$ cat config.mk
export PLATFORM = ihp-sg13g2
export DESIGN_NAME = mult_accum_stage
export DESIGN_NICKNAME = d
export VERILOG_FILES = /design/src/rtl/mult_accum_stage.sv
export SDC_FILE = /design/constraint.sdc
export NUM_CORES = 1
export LEC_CHECK = 0
export ABC_AREA = 1
export BUFFER_PORTS_ARGS = -buffer_cell sg13g2_buf_4
export CAP_MARGIN = 5
export CORE_MARGIN = 25
export CORE_UTILIZATION = 35
export CTS_CLUSTER_DIAMETER = 100
export DETAILED_ROUTE_END_ITERATION = 12
export PLACE_DENSITY = 0.53
export REMOVE_ABC_BUFFERS = 1
export SYNTH_ARGS = -nofsm -noshare
export SYNTH_HDL_FRONTEND = slang
export SYNTH_SLANG_ARGS = --single-unit
$ cat constraint.sdc
create_clock -name clk -period 1.9 [get_ports clk]
set_input_delay 0 -clock clk [delete_from_list [all_inputs] [get_ports clk]]
set_output_delay 0 -clock clk [all_outputs]
set_load 0.02 [all_outputs]
$ cat src/rtl/mult_accum_stage.sv
// mult_accum_stage: sums len signed 32-bit products into an ACC_W-bit accumulator.
// Define MAC_SAT_EN for saturating adds with a sticky sat flag; otherwise adds wrap.
module mult_accum_stage #(
  parameter int ACC_W = 40,
  parameter int CNT_W = 8
) (
  input  logic             clk,
  input  logic             rst,
  input  logic             start,
  input  logic [CNT_W-1:0] len,
  input  logic             in_valid,
  output logic             in_ready,
  input  logic [31:0]      product,
  output logic             out_valid,
  input  logic             out_ready,
  output logic [ACC_W-1:0] acc_out,
  output logic             busy,
  output logic             sat
);
  typedef enum logic [1:0] {IDLE, ACC, DONE} state_t;
  state_t r_state, w_next;
  logic [ACC_W-1:0] r_acc, w_sum, w_prod;
  logic [CNT_W-1:0] r_rem;
  logic r_sat, w_ovf, w_xfer, w_load;
  assign w_prod = {{(ACC_W-32){product[31]}}, product};
`ifdef MAC_SAT_EN
  logic [ACC_W:0] w_wide;
  assign w_wide = {w_prod[ACC_W-1], w_prod} + {r_acc[ACC_W-1], r_acc};
  assign w_ovf = w_wide[ACC_W] ^ w_wide[ACC_W-1];
  // on overflow the true sign bit picks min or max
  assign w_sum = w_ovf ? {w_wide[ACC_W], {(ACC_W-1){~w_wide[ACC_W]}}} : w_wide[ACC_W-1:0];
`else
  assign w_ovf = 1'b0;
  assign w_sum = r_acc + w_prod;
`endif
  assign w_xfer = in_valid && r_state == ACC;
  assign w_load = start && r_state == IDLE;
  always_comb begin
    w_next = r_state;
    case (r_state)
      IDLE:    w_next = start ? (len != '0 ? ACC : DONE) : IDLE;
      ACC:     w_next = (w_xfer && r_rem == CNT_W'(1)) ? DONE : ACC;
      DONE:    w_next = out_ready ? IDLE : DONE;
      default: w_next = IDLE;
    endcase
  end
  always_ff @(posedge clk) begin
    if (rst) begin
      r_state <= IDLE;
      r_acc   <= '0;
      r_rem   <= '0;
      r_sat   <= 1'b0;
    end else begin
      r_state <= w_next;
      if (w_load) begin
        r_acc <= '0;
        r_rem <= len;
        r_sat <= 1'b0;
      end else if (w_xfer) begin
        r_acc <= w_sum;
        r_rem <= r_rem - CNT_W'(1);
        r_sat <= r_sat | w_ovf;
      end
    end
  end
  assign in_ready  = r_state == ACC;
  assign out_valid = r_state == DONE;
  assign busy      = r_state != IDLE;
  assign acc_out   = r_acc;
  assign sat       = r_sat;
endmodule

# After elaboration in Yosys (flattened, before gate mapping)
# Cells that the tools add are included.
[word_totals]
register_bits = 50
latchBits = 0
ram_bits = 0
romBits = 0
input_bits = 45
n_memories = 0
[op_classes]
add_sub_neg = 2
mul = 0
n_div = 0
order_cmp = 0
n_eq_ne = 3
shifts = 0
n_mux = 7
n_bitwise = 0
reduce_logical = 8
[op_table]
columns = ["op", "n"]
rows = [
  ["$add A40 B40 Y40", 1],
  ["$mux W8", 2],
  ["$eq A8 B1 Y1 const B", 1],
  ["$mux W2", 4],
  ["$reduce_bool A8 Y1", 1],
  ["$sub A8 B1 Y8 const B", 1],
  ["$pmux W2 S3", 1],
  ["$reduce_bool A2 Y1", 2],
  ["$logic_and A1 B1 Y1", 3],
  ["$eq A2 B1 Y1 const B", 1],
  ["$eq A2 B2 Y1 const B", 1],
  ["$logic_not A2 Y1", 1],
  ["$reduce_or A2 Y1", 1],
]

# Depth between registers and ports, before layout
# Gate-level depths: netlist (run 1).
[logic_depth]
ltp_word = 5
ltp_mapped = 29

# Least setup slack after synthesis (run 1)
# No wires, ideal clock.
[synth_timing]
path_kind = "reg2reg"
startpoint = "register r_acc[0] (netlist: acc_out[0])"
endpoint = "register r_acc[39] (netlist: acc_out[39])"
setup_time_ns = 0.122
arrival_ns = 1.868
required_ns = 1.778
setup_slack_ns = -0.090
stages_incl_launch_ff = 30
n_path_buf = 0
synth_period_minus_slack_ns = 1.990
cell_sequence = "dfrbpq_1 > nand2_2 > inv_2 > a21oi_2 > nand2_2 > nand3_1 > nand2_2 > nand3_1 > nand2_2 > nand3_1 > nand2_2 > nand2_2 > nand2_2 > nand2_2 > nand2_2 > nand3_1 > nand2b_2 > nand3_1 > nand2_2 > nand2_2 > nand2_2 > nand2_2 > nand2_2 > nand2_2 > nand2_2 > nand2_2 > nand2_2 > xnor2_1 > nand2_1 > a21oi_2"
[synth_between]
elab_chain_cells = 1
[synth_lines]
columns = ["element", "line_no", "text"]
rows = [
  ["start: declaration", "22", "logic [ACC_W-1:0] r_acc, w_sum, w_prod;"],
  ["start signal: assignment", "60", "r_acc <= w_sum;"],
  ["$add A40 B40 Y40", "34", "assign w_sum = r_acc + w_prod;"],
]
# No other way between the ends.
# A chain may end at the register's enable or synchronous reset.

# Final worst setup path (run 1)
# Same ends and word-level chain as after synthesis.

==> metrics.csv, run 1 <==
metric;value;unit
status;finished with violations;
violations;negative setup slack;
dieArea;0.0373;mm^2
cp_slowest_cell;dfrbpq_1;
crit_arrival;2060;ps
p_leak;0.686;uW
dpl.hpwl;13300;um
use_metal4;0;%
synth_area_leaders;dfrbpq_1 (34%), a21oi_1 (9.6%), nand2_1 (7.5%);
syn-mean-instance-area;12.2;um^2
drc;0;
min_period_over_period;105;%
avgViaCountPerCell;5.09;
root_buffer;buf_8;
netlist_area;0.00717;mm^2
slowest_delay;190;ps
routedWlPerCell;20.0;um
drtIter0Drc;159;
synth_largest_area_cell;dfrbpq_1;
die_h;193;um
ys_warn_count;1;
hold_path_depth;3;
final-hold-violation-count;0;
drtAntennaViolNets;0;
end_kind;register;
clock_skew;4.42;ps
drv_fanout;0;
ir_drop;4.92;mV
fin_nets;855;
grt_pass1_vias;4348;
die_w;193;um
path_max_fanout;3;
grt_overflow;0;
slew_headroom;90.6;%
final-instance-count-excl-fill;814;
gr-usage-metal3;10.2;%
rsz0062_at_grt;yes;
power_density;280;mW/mm^2
max_freq;500;MHz
clock-sinks;50;
metal2_usage;14.3;%
insertion_delay;180;ps
fin_ws;-99.6;ps
synth_cell_types;29;
cts_max_level;3;
r2r_cells;29;
total_power;2700;uW
cts_buffers;9;
initial_core_util;35.9;%
grt-busiest-layer;Metal2;
setup-violations-final;14;
rows;37;
gp_congestion;0.547;
synthDominantCellAreaShare;34.2;%
cp.required;1960;ps
ys_seq_area_share;34.2;%
io_pins;89;
insertedDiodeCount;0;
area_growth;34.7;%
hold_class;input pin to register;
report.final.slew_viol_count;0;
vias;4141;
tritoncts;built;
drv_cap;0;
path_common_cell;nand2_2;
fp.coreArea;0.0199;mm^2
netlist_instances;588;
crit_type;register to register;
ys_seq_elements;50;
grt_pass1_wl;26200;um
tightestPinTransition;236;ps
tapCellCount;0;
placed_cells;772;
clk_path_buf_depth;2;
fin_crit;2000;ps
clk_pin_slew_worst_paths;30;ps
numPortBuffers;87;
final_layout_size_suffix_gt1_share;19.3;%
dr.pass1.iters;4;
wirelength;16300;um
grt_max_degree;9;
grtUsageTotal;6.03;%
worstSetupStartpointType;register;
antenna_found_initial;0;
## cells in the final DEF, fill, tap and decap left out, types with 3 or more instances in the layout
cell type and instances:
xor2_1 12, buf_1 84, nor3_1 8, buf_2 7, nor2_1 73, a21oi_1 73
and2_1 4, nand2_1 66, nand2_2 41, tiehi 50, nand3_1 19, or2_1 5
a221oi_1 6, o21ai_1 57, buf_4 87, inv_2 3, nand2b_1 12, buf_8 9
inv_1 77, a21oi_2 5, nor2b_1 13, dfrbpq_1 49, nor4_1 3, xnor2_1 36
## cells by family after synthesis
group | after synthesis | synth area share [%]
AO/OA/AOI/OAI | 145 | 19.1
XOR/XNOR | 48 | 9.72
buffers and inverters | 92 | 7.50
flip-flops | 50 | 34.2
other | 2 | 0.203
AND/OR/NAND/NOR | 251 | 29.3
## layout make-up
type / count / area, um^2
Clock inverter: 6 / 32.7
Clock buffer: 9 / 212
Sequential cell: 50 / 2450
Multi-Input combinational cell: 444 / 4210
Tie cell: 51 / 370
Inverter: 74 / 408
Timing Repair Buffer: 180 / 1970
Fill cell: 1281 / 10300
## per-stage QoR
stage / utilization, % / instance area [um^2] / setup TNS [ps] / worst slack (ps) / hold slack [ps]
finish: 48.4 / 9650 / -749 / -99.6 / 54.6
global route: 48.4 / 9650 / -4490 / -337 / 52.9
CTS: 48.3 / 9640 / -983 / -118 / 43.6
detailed placement: 45.8 / 9130 / -930 / -115 / 176
global placement: 45.8 / 9130 / -495 / -72.2 / 167
floorplan: - / 7390 / -1730 / -170 / 52.7
## cell usage after synthesis
| cell | number |
|---|---|
| nor4_1 | 3 |
| nor2_2 | 2 |
| a221oi_1 | 6 |
| nor2b_1 | 13 |
| and2_1 | 4 |
| nor2_1 | 73 |
| or2_1 | 5 |
| buf_1 | 17 |
| nand2b_2 | 2 |
| nand2_2 | 33 |
| a21o_1 | 2 |
| inv_1 | 73 |
| a21oi_2 | 2 |
| xnor2_1 | 36 |
| tiehi | 1 |
| and3_1 | 1 |
| nand3_1 | 19 |
| nand4_1 | 2 |
| nor3_1 | 8 |
| o21ai_1 | 57 |
| tielo | 1 |
| a22oi_1 | 2 |
| nand2_1 | 74 |
| buf_2 | 1 |
| a21oi_1 | 76 |
| nand2b_1 | 12 |
| inv_2 | 1 |
| dfrbpq_1 | 50 |
| xor2_1 | 12 |
## repair_timing
| item | 4_1_cts | 5_1_grt |
|---|---|---|
| resized for setup | 8 | 13 |
| hold endpoints to repair | 6 | 0 |
| endpoints found under the setup margin | 13 | 21 |
| hold buffers | 2 | 0 |
| setup buffers | 28 | 5 |
| pin swaps | 4 | 3 |
## worst paths after layout
| path | from | to | slack [ps] |
|---|---|---|---|
| max | acc_out[0]$_SDFFE_PP0P_ | acc_out[39]$_SDFFE_PP0P_ | -100 |
| min | len[3] | r_rem[3]$_SDFFE_PP0P_ | 50 |
| max reg2reg | acc_out[0]$_SDFFE_PP0P_ | acc_out[39]$_SDFFE_PP0P_ | -100 |
| min reg2reg | r_rem[2]$_SDFFE_PP0P_ | r_rem[2]$_SDFFE_PP0P_ | 320 |
## per-layer routing
metal / vias to the layer above / wire length [um]
Metal1: 2331 / -
Metal2: 1777 / 8700
Metal3: 33 / 7490
Metal4: 0 / 96
Metal5: - / 0
## critical path, delay by kind of cell (launching register included)
| family | cells | cell delay (ps) |
|---|---|---|
| AO/OA/AOI/OAI | 2 | 120 |
| XOR/XNOR | 1 | 80 |
| buffers and inverters | 1 | 40 |
| flip-flops | 1 | 190 |
| AND/OR/NAND/NOR | 25 | 1450 |
## state kept, by name, indices dropped and copies added, names as in the netlist
| signal | flops |
|---|---|
| acc_out | 40 |
| r_rem | 8 |
| r_state | 2 |
## power breakdown
| part | internal, uW | switching [uW] |
|---|---|---|
| combinational | 228 | 289 |
| sequential | 1490 | 32.4 |
| clock | 359 | 301 |
(Power assumes the default switching activity.)
==> inputs of run 2 (changes only) <==
--- a/config.mk
+++ b/config.mk
@@ -12,7 +12,6 @@
 export CORE_UTILIZATION = 35
 export CTS_CLUSTER_DIAMETER = 100
 export DETAILED_ROUTE_END_ITERATION = 12
-export PLACE_DENSITY = 0.53
 export REMOVE_ABC_BUFFERS = 1
 export SYNTH_ARGS = -nofsm -noshare
 export SYNTH_HDL_FRONTEND = slang
==> metrics.csv, run 2 (synthesis results as in run 1) <==
metric;value;unit;change
status;finished with violations;;
violations;negative setup slack;;
clock_skew;3.91;ps;-0.509 ps
grtUsageTotal;5.84;%;-0.19 points
gp_congestion;0.527;;-3.7%
fin_nets;856;;+0.12%
die_w;193;um;unchanged
numPortBuffers;87;;unchanged
max_freq;501;MHz;+0.12%
setup-violations-final;13;;-1
dpl.hpwl;12900;um;-2.8%
clock-sinks;50;;unchanged
hold-worst-slack;31.7;ps;-22.9 ps
clk_path_buf_depth;2;;unchanged
avgViaCountPerCell;5.09;;about the same
grt_pass1_vias;4258;;-2.1%
slowest_delay;190;ps;about the same
cts_buffers;9;;unchanged
ir_drop;3.69;mV;-25%
p_leak;0.693;uW;+1.2%
postLayoutCoreUtil;48.5;%;+0.082 points
fin_crit;2000;ps;-2.33 ps
antenna_found_initial;0;;unchanged
io_pins;89;;unchanged
cp.required;1970;ps;about the same
layout_commonest_cell;buf_4;;
drv_fanout;0;;unchanged
route.metal3.wl;6690;um;-11%
grt_pass1_wl;25500;um;-2.9%
wirelength;15900;um;-2.1%
grt_max_degree;9;;unchanged
grt_overflow;0;;unchanged
worstSetupStartpointType;register;;
dieArea;0.0373;mm^2;unchanged
root_buffer;buf_8;;
tightestPinTransition;327;ps;+91.0 ps
final_cell_mix;buf_4 (87), buf_1 (84), inv_1 (77);;
path_delay_family;simple AND/OR/NAND/NOR gates;;
worst-path-buf-inv;1;;unchanged
drtIter0Drc;214;;+35%
wl_metal2;8990;um;+3.4%
tapCellCount;0;;unchanged
tritoncts;built;;
power_density;279;mW/mm^2;-0.35%
hold_class;input pin to register;;
drtAntennaViolNets;0;;unchanged
clk_pin_slew_worst_paths;30;ps;about the same
cts_max_level;3;;unchanged
fin_ws;-97.3;ps;+2.33 ps
total_power;2700;uW;-0.18%
path_max_fanout;3;;unchanged
routedWlPerCell;19.6;um;-2.2%
end_kind;register;;
cp_slowest_cell;dfrbpq_2;;
initial_core_util;35.9;%;unchanged
insertion_delay;180;ps;about the same
fp.coreArea;0.0199;mm^2;unchanged
tns;-812;ps;-62.8 ps
largest_reg_flops;40;;unchanged
vias;4150;;+0.22%
drc;0;;unchanged
wl_metal4;252;um;+160%
crit_arrival;2060;ps;about the same
slew_headroom;87.0;%;-3.6 points
path_common_cell;nand2_2;;
die_h;193;um;unchanged
final_layout_size_suffix_gt1_share;19.6;%;+0.34 points
drv_cap;0;;unchanged
insertedDiodeCount;0;;unchanged
rsz0062_at_grt;yes;;
rows;37;;unchanged
min_period_over_period;105;%;-0.12 points
area_growth;34.9;%;
final-hold-violation-count;0;;unchanged
dr.pass1.iters;4;;unchanged
report.final.slew_viol_count;0;;unchanged
crit_type;register to register;;
-- run 2: worst reg2reg max path, delay by kind of cell, from the launching register on --
family	cells	stage delay [ps]
compound gates	1	60
buf+inv	1	30
flops	1	190
simple gates	27	1600
-- run 2: layout make-up --
class / count / area, um^2
clock buffer: 9 / 212
sequential: 50 / 2450
clock inverter: 6 / 32.7
tie: 51 / 370
fill: 1233 / 10300
inverter: 74 / 408
timing repair buffer: 181 / 1980
multi-input combinational: 444 / 4210
-- run 2: routing by layer --
layer,vias up,global-route usage (%),part of all wire (%)
Metal5,-,0,0.013
Metal4,2,0,1.6
Metal3,56,9.02,42
Metal2,1764,15.0,56
Metal1,2328,-,-
-- run 2: timing repair --
action / CTS / global route
setup buffers: 36 / 4
endpoints found under the hold margin: 6 / 0
resized for setup: 9 / 13
hold buffers: 2 / 0
endpoints found under the setup margin: 12 / 21
pin swaps: 6 / 5
-- run 2: path summary, 6_finish.rpt --
kind / end / slack, ps / cells after the start / from
setup / recovery: acc_out[36]$_SDFFE_PP0P_ / -100 / 29 / acc_out[0]$_SDFFE_PP0P_
hold / removal: acc_out[0]$_SDFFE_PP0P_ / 30 / 3 / product[0]
setup reg to reg: acc_out[36]$_SDFFE_PP0P_ / -100 / 29 / acc_out[0]$_SDFFE_PP0P_
hold reg to reg: r_rem[2]$_SDFFE_PP0P_ / 320 / 2 / r_rem[2]$_SDFFE_PP0P_
-- run 2: stage by stage --
step | std cells | area (um^2) | setup WS, ps
final | 815 | 9670 | -97.3
after detailed placement | 762 | 9060 | -144
after floorplan | 619 | 7390 | -170
after CTS | 815 | 9630 | -105
after global routing | 815 | 9670 | -337
after global placement | 762 | 9060 | -71.2
-- run 2: power by group --
part	total, uW	internal (uW)	switching [uW]
combinational	520	229	291
sequential	1530	1490	31.9
clock	653	359	294
total	2700	2080	617
